===== src/rtl/wb_stream_loader.sv =====
// Byte-stream to Wishbone loader: 'W' addr[4] data[4] writes a word, 'R' addr[4] reads one back.
// Optional ack timeout is built only when WB_STREAM_LOADER_TIMEOUT_EN is defined.
module wb_stream_loader #(
    parameter int unsigned TIMEOUT_CYCLES = 1024
) (
    input  logic        clk_i,
    input  logic        rst_ni,
    input  logic [7:0]  rx_data_i,
    input  logic        rx_valid_i,
    output logic        rx_ready_o,
    output logic [7:0]  tx_data_o,
    output logic        tx_valid_o,
    input  logic        tx_ready_i,
    output logic [31:0] wb_addr_o,
    output logic [31:0] wb_wdata_o,
    input  logic [31:0] wb_rdata_i,
    output logic        wb_wr_en_o,
    output logic        wb_stb_o,
    output logic        wb_cyc_o,
    output logic [3:0]  wb_byte_en_o,
    input  logic        wb_ack_i
);

    localparam logic [7:0] CMD_WRITE = 8'h57;
    localparam logic [7:0] CMD_READ  = 8'h52;
    localparam logic [7:0] RSP_ACK   = 8'h06;
    localparam logic [7:0] RSP_NAK   = 8'h15;

    typedef enum logic [2:0] {IDLE, ADDR, DATA, BUS, RESP} state_e;

    state_e      state_q, state_d;
    logic        is_write_q;
    logic        resp_single_q;
    logic [1:0]  cnt_q;
    logic [31:0] addr_q, wdata_q, resp_q;
    logic        rx_fire, tx_fire, bus_ack, timeout;

    assign rx_fire = rx_valid_i && rx_ready_o;
    assign tx_fire = tx_valid_o && tx_ready_i;
    assign bus_ack = (state_q == BUS) && wb_ack_i;

`ifdef WB_STREAM_LOADER_TIMEOUT_EN
    localparam int unsigned TW = $clog2(TIMEOUT_CYCLES + 1);
    logic [TW-1:0] timer_q;

    // Timer is zero on the first cyc cycle, so cyc stays high exactly TIMEOUT_CYCLES cycles.
    always_ff @(posedge clk_i or negedge rst_ni) begin
        if (!rst_ni)              timer_q <= '0;
        else if (state_q != BUS)  timer_q <= '0;
        else                      timer_q <= timer_q + 1'b1;
    end

    assign timeout = (state_q == BUS) && !wb_ack_i && (timer_q == TW'(TIMEOUT_CYCLES - 1));
`else
    assign timeout = 1'b0;
`endif

    // NOTE: sequential state uses non-blocking (<=) so every register samples pre-edge values.
    always_ff @(posedge clk_i or negedge rst_ni) begin
        if (!rst_ni) state_q <= IDLE;
        else         state_q <= state_d;
    end

    // NOTE: state_d gets a default first, so no path through the case can infer a latch.
    always_comb begin
        state_d = state_q;
        unique case (state_q)
            IDLE: if (rx_fire) begin
                if (rx_data_i == CMD_WRITE || rx_data_i == CMD_READ) state_d = ADDR;
                else                                                 state_d = RESP;
            end
            ADDR: if (rx_fire && cnt_q == 2'd3) state_d = is_write_q ? DATA : BUS;
            DATA: if (rx_fire && cnt_q == 2'd3) state_d = BUS;
            BUS:  if (bus_ack || timeout)       state_d = RESP;
            RESP: if (tx_fire && (resp_single_q || cnt_q == 2'd3)) state_d = IDLE;
            default: state_d = IDLE;
        endcase
    end

    always_ff @(posedge clk_i or negedge rst_ni) begin
        if (!rst_ni) begin
            is_write_q    <= 1'b0;
            resp_single_q <= 1'b0;
            cnt_q         <= '0;
            addr_q        <= '0;
            wdata_q       <= '0;
            resp_q        <= '0;
        end else begin
            // Counter restarts on every phase change instead of relying on the 3->0 wrap.
            if (state_d != state_q)
                cnt_q <= '0;
            else if (((state_q == ADDR || state_q == DATA) && rx_fire) || (state_q == RESP && tx_fire))
                cnt_q <= cnt_q + 2'd1;

            unique case (state_q)
                IDLE: if (rx_fire) begin
                    is_write_q <= (rx_data_i == CMD_WRITE);
                    if (rx_data_i != CMD_WRITE && rx_data_i != CMD_READ) begin
                        resp_q        <= {RSP_NAK, 24'h0};
                        resp_single_q <= 1'b1;
                    end
                end
                ADDR: if (rx_fire) addr_q  <= {addr_q[23:0], rx_data_i};
                DATA: if (rx_fire) wdata_q <= {wdata_q[23:0], rx_data_i};
                BUS: begin
                    if (bus_ack) begin
                        resp_q        <= is_write_q ? {RSP_ACK, 24'h0} : wb_rdata_i;
                        resp_single_q <= is_write_q;
                    end else if (timeout) begin
                        resp_q        <= {RSP_NAK, 24'h0};
                        resp_single_q <= 1'b1;
                    end
                end
                RESP: if (tx_fire) resp_q <= {resp_q[23:0], 8'h00};
                default: ;
            endcase
        end
    end

    assign rx_ready_o   = (state_q == IDLE) || (state_q == ADDR) || (state_q == DATA);
    assign tx_valid_o   = (state_q == RESP);
    assign tx_data_o    = resp_q[31:24];
    assign wb_cyc_o     = (state_q == BUS);
    assign wb_stb_o     = wb_cyc_o;
    assign wb_wr_en_o   = wb_cyc_o && is_write_q;
    assign wb_byte_en_o = wb_cyc_o ? 4'hF : 4'h0;
    assign wb_addr_o    = addr_q;
    assign wb_wdata_o   = wdata_q;

endmodule


===== config.mk =====
export PLATFORM = ihp-sg13g2
export DESIGN_NAME = wb_stream_loader
export DESIGN_NICKNAME = d
export VERILOG_FILES = /design/src/rtl/wb_stream_loader.sv
export SDC_FILE = /design/constraint.sdc
export NUM_CORES = 1
export LEC_CHECK = 0
export CAP_MARGIN = 20
export CORE_UTILIZATION = 55
export CTS_CLUSTER_DIAMETER = 100
export DETAILED_ROUTE_END_ITERATION = 16
export DONT_BUFFER_PORTS = 1
export GPL_TIMING_DRIVEN = 0
export HOLD_SLACK_MARGIN = 0.02
export PLACE_DENSITY = 0.84
export SLEW_MARGIN = 20
export SYNTH_ARGS = -nofsm -noshare
export SYNTH_HDL_FRONTEND = slang
export SYNTH_SLANG_ARGS = --single-unit

===== constraint.sdc =====
create_clock -name clk_i -period 1.15 [get_ports clk_i]
set_input_delay 0 -clock clk_i [delete_from_list [all_inputs] [get_ports clk_i]]
set_output_delay 0 -clock clk_i [all_outputs]
set_load 0.01 [all_outputs]

* Yosys cells after proc, flatten, opt, wreduce, memory -nomap -nowiden
Index checks and enable logic that the tools add are counted.
** Word-level totals
- Flip-flop bits (word level) :: 103
- Bits in latches :: 0
- Memory bits (writable) :: 0
- Bits in read-only memories :: 0
- Input port bits :: 45
- Output and inout port bits :: 81
- Word-level logic and storage cells :: 67
- Memories kept :: 0
** Cells by class
- Add/subtract/negate cells :: 1
- Multipliers :: 0
- Divide/modulo/power cells :: 0
- Magnitude comparators :: 0
- Equal/unequal tests :: 14
- Shift operators :: 0
- Muxes and demuxes :: 21
- Bitwise operators :: 0
- Reduce and logical (&&, ||, !) cells :: 24
** Operators by type and width (number)
- 2-to-1 mux 32 bit :: 5
- one-hot mux 32 bit (3 select lines) :: 1
- 2-to-1 mux 3 bit :: 6
- == test 8 x 7 -> 1 bit, second input constant :: 2
- != test 8 x 7 -> 1 bit, second input constant :: 2
- one-hot mux 3 bit (5 select lines) :: 1
- logical AND 1 bit :: 9
- == test 3 x 2 -> 1 bit, second input constant :: 2
- logical OR 1 bit :: 6
- AND reduction 2 bit :: 3
- AND reduction 5 bit :: 1
- 2-to-1 mux 1 bit :: 4
- 2-to-1 mux 2 bit :: 2
- 2-to-1 mux 4 bit :: 1
- != test 2 x 1 -> 1 bit, second input constant :: 2
- != test 2 bit, second input constant :: 2
- AND reduction 4 bit :: 1
- nonzero test 2 bit :: 2
- == test 3 x 1 -> 1 bit, second input constant :: 1
- == test 3 bit, second input constant :: 1
- logical NOT 3 bit :: 1
- != test 3 bit :: 1
- nonzero test 3 bit :: 1
- adder 2 x 1 -> 2 bit, second input constant :: 1
- other kinds (2) :: 2

* Longest topological paths before layout
Gate-level depths: netlist of run 1.
- Depth after elaboration :: 9
- Depth in mapped cells :: 7
- Gate-level depth less buffers :: 4

* Least setup slack after synthesis of run 1
Ideal clock, no wire load.
- Path type :: flip-flop to flip-flop
- Start point :: register state_q[0]
- End point :: register resp_q[24]
- Arrival time :: 0.918 ns
- Required time :: 1.027 ns
- Setup slack :: 0.109 ns
- Stages on the path, launching flop included :: 8
- Path buffers :: 3
- Clock period less this slack :: 1.041 ns
- Cells stage by stage :: dfrbpq_1 -> buf_4 -> nor2_2 -> o21ai_1 -> a22oi_1 -> buf_4 -> buf_8 -> mux2_2
** Between the ends
- Cells in the longest elaborated chain, start to end :: 6
** Ends and longest elaborated chain
- start, declared :: RTL line 31 : state_e state_q, state_d;
- start signal, assigned :: RTL line 61 : else state_q <= state_d;
- == test 3 x 1 -> 1 bit or logical NOT 3 bit (tied branches) :: RTL line 120, 95
- logical OR 1 bit (2 in series) :: RTL line 120 : assign rx_ready_o = (state_q == IDLE) || (state_q == ADDR) || (state_q == DATA);
- logical AND 1 bit :: RTL line 38 : assign rx_fire = rx_valid_i && rx_ready_o;
- != test 2 bit (no source line)
- AND reduction 5 bit (no source line)
- end signal, assigned :: RTL line 107 : resp_q <= is_write_q ? {RSP_ACK, 24'h0} : wb_rdata_i;
- end signal, assigned :: RTL line 110 : resp_q <= {RSP_NAK, 24'h0};
- end signal, assigned :: RTL line 114 : RESP: if (tx_fire) resp_q <= {resp_q[23:0], 8'h00};
- end, declared :: RTL line 35 : logic [31:0] addr_q, wdata_q, resp_q;
Several ways; a longest one is shown, not always the timed one.
A chain may end at the register's enable or synchronous reset.

* Final worst setup path of run 1
- Start point :: register state_q[0]
- End point :: register resp_q[0]
Same word-level chain as after synthesis.

==> reports/results.env, run 1 <==
STATUS='complete, but fails checks'
VIOLATIONS='negative hold slack, max-fanout violations, negative setup slack'
START_UTIL_PCT=56.8
MAX_SLEW.WORST_PIN.SLEW_PS=250
CRITICAL_PATH_REQUIRED_PS=1370
SYNTH_AREA_LEADER_CELL='sg13g2_dfrbpq_1'
FINALMAXSLEWVIOLATIONS=0
YOSYS-MUX-AREA-FRACTION_PCT=20.9
CLOCK_SINK_COUNT=103
DETAILEDPLACE.WORSTSLACK_PS=-465
DESIGN.DIE.AREA_UM2=25400
SYN_AREA_PER_CELL_UM2=22.1
ANTENNA_FOUND_INITIAL=0
LAYOUT.CELLS.MOST_COMMON_LIST='101 x sg13g2_dfrbpq_1, 86 x sg13g2_mux2_1, 43 x sg13g2_dlygate4sd3_1, 36 x sg13g2_buf_8, 35 x sg13g2_inv_1'
DETAIL_ROUTE.FIRST_PASS.ITERATIONS=4
NUM_ANTENNA_CELLS=0
DP_CELLS=404
DETAILED_PLACE_HPWL_UM=12200
HOLD_WS_PS=-230
DIE_X_UM=159
PORT_BUFFERS=0
SYNTH_SEQUENTIAL_AREA_RATIO_PCT=59.3
CRITPATHLAUNCHTYPE='register'
POST_ROUTE_MINIMUM_PERIOD_PS=1260
IOS=126
WORST_SETUP_SKEW_AFTER_LAYOUT_PS=7.75
DRV_CAP=0
TRITONCTS.NUM_BUFFERS=17
YS_FF_LATCH=103
GLOBALPLACE.CONGESTION=0.551
TIMING.SLEW.HEADROOM_PCT=90.0
REMAINING_DRC_ERRORS=0
FIRST_GLOBAL_VIAS=3396
CORE-AREA_UM2=15000
CTSLONGESTPATHBUFFERS=2
DRV_FANOUT=1
TIMING.SETUP.CRITICAL_PATH_CLASS='register to register'
FIN_WS_PS=-110
FINAL_CELLS=495
GRT_PASS1_WL_UM=26700
DETAIL_ROUTE.WIRELENGTH.METAL2_UM=9640
REGISTER_TO_REGISTER_SETUP_SLACK_PS=-110
MAX_CLOCK_FREQ_MHz=794
FINAL_LAYOUT_SIZE_SUFFIX_GT1_SHARE_PCT=18.0
SYNTHSIMPLEGATEAREAFRAC_PCT=9.19
DR_WL_METAL4_UM=781
CTS.ROOT.BUFFER_CELL='sg13g2_buf_4'
CP-END-KIND='register'
P_LEAK_nW=386
FINAL_COMMON_CELL='sg13g2_dfrbpq_1'
SYNTH_LARGEST_TYPE_AREA_FRACTION_PCT=59.3
GRT-OVFL-TOTAL=0
ROUTEDWLPERCELL_UM=36.2
NETLIST_INSTANCES=385
HOLD_CLASS='primary input to async pin'
H-TREE-DEPTH=4
SYNTH_XOR_XNOR_AREA_SHARE_PCT=0.171
CTS.REPORTEDPATHS.CLKPINSLEW_PS=40
CLK_LATENCY_PS=340
SYNTH_COMB_AREA_LEADER='multiplexers'
TIMING.CRITICAL_PATH.ARRIVAL_PS=1480
GRT_START_MAX_NET_PINS=104
LAYOUT_WORST_PATH_CYCLE_SHARE_PCT=110
LAYOUT.FILLER_CELLS=574
CRITICAL_PATH.MAX_FANOUT=5
DRT_FIRST_ITER_VIOLATIONS=249
FINISH.NET_COUNT=533
SYN-CELL-AREA_UM2=8510
TAPS=0
POWERDENSITY_nW_PER_UM2=722
SYNTH.DISTINCT_CELLS=28
AVGVIACOUNTPERCELL=6.64
FLOORPLAN.DIE.HEIGHT_UM=159
SYNTHESIS.YOSYS.WARNINGS=1
PEAKVDDDROP_V=0.0164
SYNTH_COMPOUND_GATE_AREA_SHARE_PCT=4.20
GRT_USAGE_PCT=9.47
FINALSETUPVIOLATIONS=38
REPORT.FINAL.HOLD_VIOL_COUNT=103
TRITONCTS='done'
NUM_ROWS=32
YOSYS-TOP-CELLS-AREA='sg13g2_dfrbpq_1 59%, sg13g2_mux2_1 18%, sg13g2_nand3_1 3.3%, sg13g2_o21ai_1 3.0%, sg13g2_mux2_2 2.6%'
DRTANTENNAVIOLNETS=0
MAPPEDNETLISTNETS=430
GRT_SETUP_UNREPAIRED='true'
SYNTHTOLAYOUTAREAGROWTH_PCT=22.9
VIAS=3285
METAL3_LENGTH_UM=7510
ROUTED_WL_UM=17900
logic make-up after synthesis:
family	after synthesis
flip-flops	103
multiplexers	97
AND/OR/NAND/NOR	83
buffers and inverters	63
AO/OA/AOI/OAI	38
XOR/XNOR	1
cell usage after synthesis (all sizes together):
cell,instances
xor2,1
nor2b,3
mux2,97
nor2,8
o21ai,28
a21o,1
nor3,1
nand3b,3
nand2b,4
a21oi,4
and3,2
inv,27
buf,36
nand2,5
nor4,6
a22oi,5
nand3,31
and2,13
dfrbpq,103
or2,4
nand4,3
worst max-delay path, stage by stage, from the launching register on:
cell and delay (ps):
sg13g2_dfrbpq_2 190, sg13g2_buf_8 80, sg13g2_buf_16 70, sg13g2_nor2_2 70
sg13g2_buf_8 90, sg13g2_o21ai_1 60, sg13g2_a22oi_1 100, sg13g2_buf_4 130
sg13g2_buf_1 90, sg13g2_buf_8 80, sg13g2_mux2_2 170
metrics by stage:
stage | TNS (ps) | utilization, % | cell area, um^2 | total power [mW] | hold slack (ps)
floorplan | 0 | - | 8510 | 5.30 | 97.0
global placement | -42.0 | 56.8 | 8510 | 5.37 | 133
detailed placement | -25780 | 57.7 | 8650 | 5.40 | 134
CTS | -1620 | 68.5 | 10300 | 7.53 | -212
global route | -6520 | 69.8 | 10500 | 7.75 | -240
finish | -2740 | 69.8 | 10500 | 7.55 | -230
per-layer routing:
metal | vias up | track usage, % | share of wire, %
Metal4 | 4 | 0.302 | 4.4
Metal2 | 1529 | 25.1 | 54
Metal1 | 1618 | - | -
Metal3 | 134 | 13.9 | 42
Metal5 | - | 0 | 0.0056
area by class of cell:
| class | instances | area, um^2 | share of cell area, % |
|---|---|---|---|
| Inverter | 27 | 160 | 1.53 |
| Multi-Input combinational cell | 219 | 2970 | 28.4 |
| Clock buffer | 17 | 392 | 3.75 |
| Sequential cell | 103 | 5050 | 48.3 |
| Clock inverter | 9 | 49.0 | 0.469 |
| Buffer | 36 | 463 | 4.42 |
| Timing Repair Buffer | 84 | 1370 | 13.1 |
final timing paths:
check	start	endpoint	cells past startpoint
setup / recovery	state_q[0]	resp_q[0]	10
hold / removal	rst_ni	resp_q[6]	0
setup reg to reg	state_q[0]	resp_q[0]	10
hold reg to reg	resp_q[25]	resp_q[25]	1
max in group asynchronous	rst_ni	resp_q[26]	0
min in group clk_i	rx_valid_i	wb_wdata_o[12]	4
state kept, by name (all words and copies together), names as in the netlist:
register and cells:
wb_addr_o 32, is_write_q 1, cnt_q 2, resp_single_q 1
wb_wdata_o 32, resp_q 32, state_q 3
power by group:
group | switching [mW] | internal (mW)
sequential | 0.0419 | 4.92
combinational | 0.249 | 0.402
clock | 0.868 | 1.07
timing repair:
action | CTS | global route
endpoints found under the hold margin | 158 | 104
setup buffers | 18 | 4
hold buffers | 42 | 1
endpoints found under the setup margin | 103 | 93
resized for setup | 55 | 23
pin swaps | 8 | 5
Note: power is estimated with default switching activity, not from simulation.
==> run 2: changes to the inputs <==
CAP_MARGIN = 25   (was 20)
CORE_UTILIZATION = 45   (was 55)
PLACE_DENSITY = 0.72   (was 0.84)
==> reports/results.env, run 2 (synthesis gave the netlist of run 1 again) <==
TRITONCTS.NUM_BUFFERS=17  # unchanged
FINISH.NET_COUNT=536  # was 533
NETSWITCHINGPOWER_mW=1.15  # was 1.16 mW
POWER.INTERNAL_mW=6.40  # was 6.39 mW
VIAS=3165  # was 3285
CP-END-KIND='register'  # unchanged
H-TREE-DEPTH=4  # unchanged
HOLD_CLASS='primary input to async pin'  # unchanged
TIMING.CRITICAL_PATH.ARRIVAL_PS=1400  # was 1480 ps
P_LEAK_nW=601  # was 386 nW
P_COMB_SHARE_PCT=8.6  # about the same
POWERDENSITY_nW_PER_UM2=722  # about the same
GLOBALPLACE.CONGESTION=0.545  # was 0.551
IOS=126  # unchanged
STATUS='complete, but fails checks'  # unchanged
ANTENNA_FOUND_INITIAL=0  # unchanged
TIMING.SETUP.CRITICAL_PATH_CLASS='register to register'  # unchanged
DETAILEDPLACE.WORSTSLACK_PS=-439  # was -465 ps
ROUTEDWLPERCELL_UM=35.1  # was 36.2 um
SYNTHTOLAYOUTAREAGROWTH_PCT=22.9  # about the same
CLOCK_SINK_COUNT=103  # unchanged
MULTIINPUTGATEAREA_UM2=2960  # was 2970 um^2
DESIGN.DIE.AREA_UM2=29800  # was 25400 um^2
POWER.SWITCHING_FRACTION_PCT=15.2  # was 15.3%
START_UTIL_PCT=45.7  # was 56.8%
CRITICAL_PATH.MAX_FANOUT=8  # was 5
CTSLONGESTPATHBUFFERS=2  # unchanged
DRT_FIRST_ITER_VIOLATIONS=151  # was 249
TOTALPOWERFINAL_mW=7.55  # about the same
FINAL_UTIL_PCT=56.2  # was 69.8%
MAX_SLEW.WORST_PIN.SLEW_PS=233  # was 250 ps
HOLD_WS_PS=-226  # was -230 ps
CORE-AREA_UM2=18600  # was 15000 um^2
CTS.ROOT.BUFFER_CELL='sg13g2_buf_4'  # unchanged
FIN_WS_PS=-29.4  # was -110 ps
POST_ROUTE_MINIMUM_PERIOD_PS=1180  # was 1260 ps
DETAIL_ROUTE.FIRST_PASS.ITERATIONS=4  # unchanged
LAYOUT.CELLS.MOST_COMMON_LIST='100 x sg13g2_dfrbpq_1, 86 x sg13g2_mux2_1, 42 x sg13g2_dlygate4sd3_1, 37 x sg13g2_buf_8, 35 x sg13g2_inv_1'  # was 101 x sg13g2_dfrbpq_1, 86 x sg13g2_mux2_1, 43 x sg13g2_dlygate4sd3_1, 36 x sg13g2_buf_8, 35 x sg13g2_inv_1
GRT_PASS1_WL_UM=25700  # was 26700 um
GRT-OVFL-TOTAL=0  # unchanged
FIRST_GLOBAL_VIAS=3412  # was 3396
FINALMAXSLEWVIOLATIONS=0  # unchanged
CRITICAL_PATH_REQUIRED_PS=1370  # about the same
POWER_FRAC_CLOCK_PCT=25.7  # about the same
CTS.REPORTEDPATHS.CLKPINSLEW_PS=40  # about the same
PEAKVDDDROP_V=0.00859  # was 0.0164 V
LAYOUT.FILLER_CELLS=922  # was 574
TRITONCTS='done'  # unchanged
FIN_SETUP_TNS_PS=-363  # was -2740 ps
WORST_SETUP_SKEW_AFTER_LAYOUT_PS=5.83  # was 7.75 ps
DRV_FANOUT=1  # unchanged
LAYOUT_WORST_PATH_CYCLE_SHARE_PCT=103  # was 110%
TIMING.SLEW.HEADROOM_PCT=90.7  # was 90.0%
ROUTED_WL_UM=17500  # was 17900 um
TAPS=0  # unchanged
AVGVIACOUNTPERCELL=6.36  # was 6.64
HOLDBUFCOUNTCTS=42  # unchanged
DETAILED_PLACE_HPWL_UM=12300  # was 12200 um
GRT_START_MAX_NET_PINS=104  # unchanged
FINALSETUPVIOLATIONS=29  # was 38
FINAL_COMMON_CELL='sg13g2_dfrbpq_1'  # unchanged
FF_LATCH_AREA_UM2=5050  # about the same
PORT_BUFFERS=0  # unchanged
DRV_CAP=0  # unchanged
CLK_LATENCY_PS=340  # about the same
GRT_SETUP_UNREPAIRED='true'  # unchanged
REPORT.FINAL.HOLD_VIOL_COUNT=104  # was 103
CRITPATHLAUNCHTYPE='register'  # unchanged
GRT_USAGE_PCT=7.88  # was 9.47%
MAX_CLOCK_FREQ_MHz=848  # was 794 MHz
REMAINING_DRC_ERRORS=0  # unchanged
DRTANTENNAVIOLNETS=0  # unchanged
NUM_ROWS=36  # was 32
NUM_ANTENNA_CELLS=0  # unchanged
PWR-SHARE-SEQ_PCT=65.7  # about the same
FLOORPLAN.DIE.HEIGHT_UM=173  # was 159 um
DIE_X_UM=173  # was 159 um
VIOLATIONS='negative hold slack, max-fanout violations, negative setup slack'  # unchanged
FINAL_LAYOUT_SIZE_SUFFIX_GT1_SHARE_PCT=17.7  # was 18.0%
==> run 2: repair_timing <==
action	4_1_cts	5_1_grt
setup endpoints to repair	103	90
endpoints found under the hold margin	160	104
gates resized for setup	57	17
pin swaps	10	9
setup buffers	21	8
==> run 2: per-layer routing <==
metal / vias up / global-route usage, % / wire length [um]
Metal5: - / 0 / 2
Metal4: 2 / 0.0614 / 386
Metal3: 66 / 11.9 / 7570
Metal2: 1466 / 20.5 / 9530
Metal1: 1631 / - / -
==> run 2: worst max-delay path: stages, from the launching register on <==
cell	delay [ps]
sg13g2_dfrbpq_2	190
sg13g2_buf_8	80
sg13g2_nor2_2	70
sg13g2_buf_8	100
sg13g2_o21ai_1	70
sg13g2_a22oi_1	100
sg13g2_buf_4	140
sg13g2_buf_8	90
sg13g2_buf_16	70
sg13g2_mux2_2	170
==> run 2: worst paths after layout <==
path	slack [ps]	start	end	cells past startpoint
setup / recovery	-30	state_q[0]	resp_q[19]	9
hold / removal	-230	rst_ni	resp_q[6]	0
setup reg to reg	-30	state_q[0]	resp_q[19]	9
hold reg to reg	320	resp_q[29]	resp_q[29]	1
max in group asynchronous	1300	rst_ni	wb_wdata_o[4]	0
min in group clk_i	-80	wb_rdata_i[19]	resp_q[19]	3
==> run 2: layout make-up <==
class                           count  share of cell area, %
Clock inverter                      9                  0.468
Inverter                           27                   1.42
Multi-Input combinational cell    219                   28.3
Buffer                             34                   3.90
Clock buffer                       17                   3.75
Timing Repair Buffer               89                   13.8
Sequential cell                   103                   48.3
==> run 2: power groups by stage <==
stage	Clock (mW)	Sequential (mW)	Combinational, mW
detailed placement	0	5.01	0.387
finish	1.94	4.96	0.649
floorplan	0	5.00	0.304
global placement	0	5.01	0.358
CTS	1.99	4.96	0.623
global route	2.11	4.96	0.686
==> run 2: per-stage QoR <==
stage / instance area [um^2] / std cells
floorplan: 8510 / 385
global placement: 8510 / 385
detailed placement: 8650 / 404
CTS: 10300 / 491
global route: 10500 / 498
finish: 10500 / 498
==> run 3: changes to the inputs <==
ABC_AREA = 1   (was unset)
PLACE_DENSITY = 0.73   (was 0.72)
SETUP_SLACK_MARGIN = 0.05   (was unset)
==> reports/results.env, run 3 <==
FINALMAXSLEWVIOLATIONS=0  # unchanged
MAPPEDNETLISTNETS=443  # was 430
POST_ROUTE_MINIMUM_PERIOD_PS=1270  # was 1180 ps
FLOORPLAN.DIE.HEIGHT_UM=169  # was 173 um
ROUTED_WL_UM=17800  # was 17500 um
LAYOUT.CELLS.MOST_COMMON_LIST='101 x sg13g2_dfrbpq_1, 63 x sg13g2_nand2_1, 52 x sg13g2_o21ai_1, 46 x sg13g2_mux2_1, 45 x sg13g2_buf_1'  # was 100 x sg13g2_dfrbpq_1, 86 x sg13g2_mux2_1, 42 x sg13g2_dlygate4sd3_1, 37 x sg13g2_buf_8, 35 x sg13g2_inv_1
CRITPATHLAUNCHTYPE='register'  # unchanged
DRV_FANOUT=1  # unchanged
TIMING.SETUP.CRITICAL_PATH_CLASS='register to register'  # unchanged
GRT_SETUP_UNREPAIRED='true'  # unchanged
SYNTH_AREA_LEADER_CELL='sg13g2_dfrbpq_1'  # unchanged
DESIGN.DIE.AREA_UM2=28500  # was 29800 um^2
VIOLATIONS='negative hold slack, max-fanout violations, negative setup slack'  # unchanged
CP-END-KIND='register'  # unchanged
P_LEAK_nW=551  # was 601 nW
IOS=126  # unchanged
STATUS='complete, but fails checks'  # unchanged
LAYOUT.FILLER_CELLS=836  # was 922
SYNTH_COMMON_CELLS='103 x sg13g2_dfrbpq_1, 72 x sg13g2_nand2_1, 52 x sg13g2_o21ai_1'  # was 103 x sg13g2_dfrbpq_1, 86 x sg13g2_mux2_1, 31 x sg13g2_nand3_1
METAL3_LENGTH_UM=7180  # was 7570 um
H-TREE-DEPTH=4  # unchanged
REMAINING_DRC_ERRORS=0  # unchanged
VIAS=3366  # was 3165
ANTENNA_FOUND_INITIAL=0  # unchanged
CORE-AREA_UM2=17700  # was 18600 um^2
SYNTH_LARGEST_TYPE_AREA_FRACTION_PCT=62.7  # was 59.3%
NETLIST_INSTANCES=398  # was 385
PEAKVDDDROP_V=0.0217  # was 0.00859 V
DETAILEDPLACE.WORSTSLACK_PS=-508  # was -439 ps
SYN_AREA_PER_CELL_UM2=20.2  # was 22.1 um^2
DIE_X_UM=169  # was 173 um
REPORT.FINAL.HOLD_VIOL_COUNT=103  # was 104
DR_WL_METAL4_UM=372  # was 386 um
DRTANTENNAVIOLNETS=0  # unchanged
TIMING.SLEW.HEADROOM_PCT=92.3  # was 90.7%
CTS.REPORTEDPATHS.CLKPINSLEW_PS=40  # about the same
CRITICAL_PATH.MAX_FANOUT=8  # unchanged
START_UTIL_PCT=45.6  # was 45.7%
LAYOUT_WORST_PATH_CYCLE_SHARE_PCT=111  # was 103%
FIN_WS_PS=-121  # was -29.4 ps
NUM_ROWS=35  # was 36
DETAIL_ROUTE.WIRELENGTH.METAL2_UM=10200  # was 9530 um
HOLD_CLASS='primary input to async pin'  # unchanged
DRV_CAP=0  # unchanged
TIMING.CRITICAL_PATH.ARRIVAL_PS=1470  # was 1400 ps
SYNTHTOLAYOUTAREAGROWTH_PCT=28.3  # was 22.9%
CTSLONGESTPATHBUFFERS=2  # unchanged
SYNTHMOSTINSTANTIATEDCELL='sg13g2_dfrbpq_1'  # unchanged
CLK_LATENCY_PS=340  # about the same
TAPS=0  # unchanged
ROUTEDWLPERCELL_UM=34.0  # was 35.1 um
POWERDENSITY_nW_PER_UM2=916  # was 722 nW/um^2
SYNTHESIS.YOSYS.WARNINGS=1  # unchanged
TRITONCTS.NUM_BUFFERS=17  # unchanged
FIRST_GLOBAL_VIAS=3414  # was 3412
FINAL_COMMON_CELL='sg13g2_dfrbpq_1'  # unchanged
SYNTH_SEQUENTIAL_AREA_RATIO_PCT=62.7  # was 59.3%
DETAIL_ROUTE.FIRST_PASS.ITERATIONS=4  # unchanged
DOMINANTREGCELLSYNTH='sg13g2_dfrbpq_1'  # unchanged
FINALSETUPVIOLATIONS=33  # was 29
SYN-CELL-AREA_UM2=8050  # was 8510 um^2
HOLD_WS_PS=-233  # was -226 ps
GRT_PASS1_WL_UM=26300  # was 25700 um
PORT_BUFFERS=0  # unchanged
AVGVIACOUNTPERCELL=6.44  # was 6.36
DETAILED_PLACE_HPWL_UM=11800  # was 12300 um
SYNTH.DISTINCT_CELLS=27  # was 28
NUM_ANTENNA_CELLS=0  # unchanged
CLOCK_SINK_COUNT=103  # unchanged
GRT-OVFL-TOTAL=0  # unchanged
DRT_FIRST_ITER_VIOLATIONS=236  # was 151
YOSYS-TOP-CELLS-AREA='sg13g2_dfrbpq_1 63%, sg13g2_mux2_1 10%, sg13g2_nand2_1 6.5%, sg13g2_o21ai_1 5.9%, sg13g2_a22oi_1 2.8%'  # was sg13g2_dfrbpq_1 59%, sg13g2_mux2_1 18%, sg13g2_nand3_1 3.3%, sg13g2_o21ai_1 3.0%, sg13g2_mux2_2 2.6%
GLOBALPLACE.CONGESTION=0.554  # was 0.545
TRITONCTS='done'  # unchanged
MAX_SLEW.WORST_PIN.SLEW_PS=192  # was 233 ps
GRT_START_MAX_NET_PINS=104  # unchanged
MAX_CLOCK_FREQ_MHz=787  # was 848 MHz
YS_FF_LATCH=103  # unchanged
WORST_SETUP_SKEW_AFTER_LAYOUT_PS=4.27  # was 5.83 ps
TOTALPOWERFINAL_mW=9.46  # was 7.55 mW
GRT_USAGE_PCT=8.34  # was 7.88%
CRITICAL_PATH_REQUIRED_PS=1350  # was 1370 ps
FINISH.NET_COUNT=561  # was 536
FINAL_LAYOUT_SIZE_SUFFIX_GT1_SHARE_PCT=17.6  # was 17.7%
CTS.ROOT.BUFFER_CELL='sg13g2_buf_4'  # unchanged
-- run 3: cell count changes after synthesis, moves of 6 or more --
cell,before,now
sg13g2_a22oi_1,5,21
sg13g2_nand2_1,5,72
sg13g2_o21ai_1,28,52
sg13g2_and2_1,13,1
sg13g2_buf_2,10,4
sg13g2_mux2_2,11,0
sg13g2_mux2_1,86,46
sg13g2_inv_1,27,16
sg13g2_nand3_1,31,12
-- run 3: kinds of logic after synthesis --
logic type      Yosys count  share of synthesized area [%]
buf+inv                  52                           5.44
compound gates           81                           9.73
xor+xnor                  2                          0.361
mux                      46                           10.4
flops                   103                           62.7
simple gates            114                           11.4
-- run 3: final timing paths --
kind / from / to / slack (ps) / cells past startpoint
worst max-delay path: state_q[0] / resp_q[9] / -120 / 10
min in group clk_i: wb_rdata_i[6] / resp_q[6] / 160 / 3
worst min-delay path: rst_ni / resp_q[3] / -230 / 0
max in group asynchronous: rst_ni / wb_addr_o[30] / 1300 / 0
worst max register to register: state_q[0] / resp_q[9] / -120 / 10
worst min register to register: resp_q[28] / resp_q[28] / 290 / 2
-- run 3: layout make-up --
type | instances | area, um^2 | area share, %
inverters | 16 | 94.3 | 0.914
flip-flops and latches | 103 | 5050 | 48.9
clock inverters | 9 | 49.0 | 0.475
plain buffers | 34 | 512 | 4.96
repair buffers | 101 | 1580 | 15.3
multi-input cells | 243 | 2640 | 25.6
clock buffers | 17 | 392 | 3.80
-- run 3: per-stage QoR --
| step | util, % | area (um^2) | setup TNS [ps] | instances |
|---|---|---|---|---|
| 3_3_place_gp | 45.6 | 8050 | -6050 | 398 |
| 5_1_grt | 58.4 | 10300 | -4410 | 523 |
| 4_1_cts | 56.4 | 9960 | -909 | 507 |
| 6_report | 58.4 | 10300 | -2820 | 523 |
| 2_1_floorplan | - | 8050 | 0 | 398 |
| 3_5_place_dp | 46.5 | 8200 | -20140 | 420 |
-- run 3: critical path: stages, from the launching register on --
cell	delay (ps)
sg13g2_dfrbpq_1	190
sg13g2_buf_8	80
sg13g2_nand3_1	170
sg13g2_nor2_2	110
sg13g2_nand3b_1	90
sg13g2_nand2b_2	60
sg13g2_buf_8	90
sg13g2_buf_16	80
sg13g2_buf_16	70
sg13g2_buf_16	70
sg13g2_o21ai_1	110
-- run 3: what timing repair did --
action	4_1_cts	5_1_grt
gates resized for setup	74	41
endpoints found under the hold margin	161	75
gates cloned	0	0
setup buffers	20	16
endpoints found under the setup margin	92	87
hold buffers	42	1
pin swaps	25	22
-- run 3: report_power, final --
group          internal (mW)  switching, mW  total [mW]
registers               5.07          0.100        5.17
logic                   1.35          0.964        2.31
clock network           1.07          0.901        1.98
-- run 3: metal layers --
metal   track usage, %  vias to the layer above  share of wire [%]
Metal1               -                     1690                  -
Metal2            22.5                     1606                 57
Metal3            12.1                       70                 40
Metal4               0                        0                2.1
Metal5               0                        -                  0
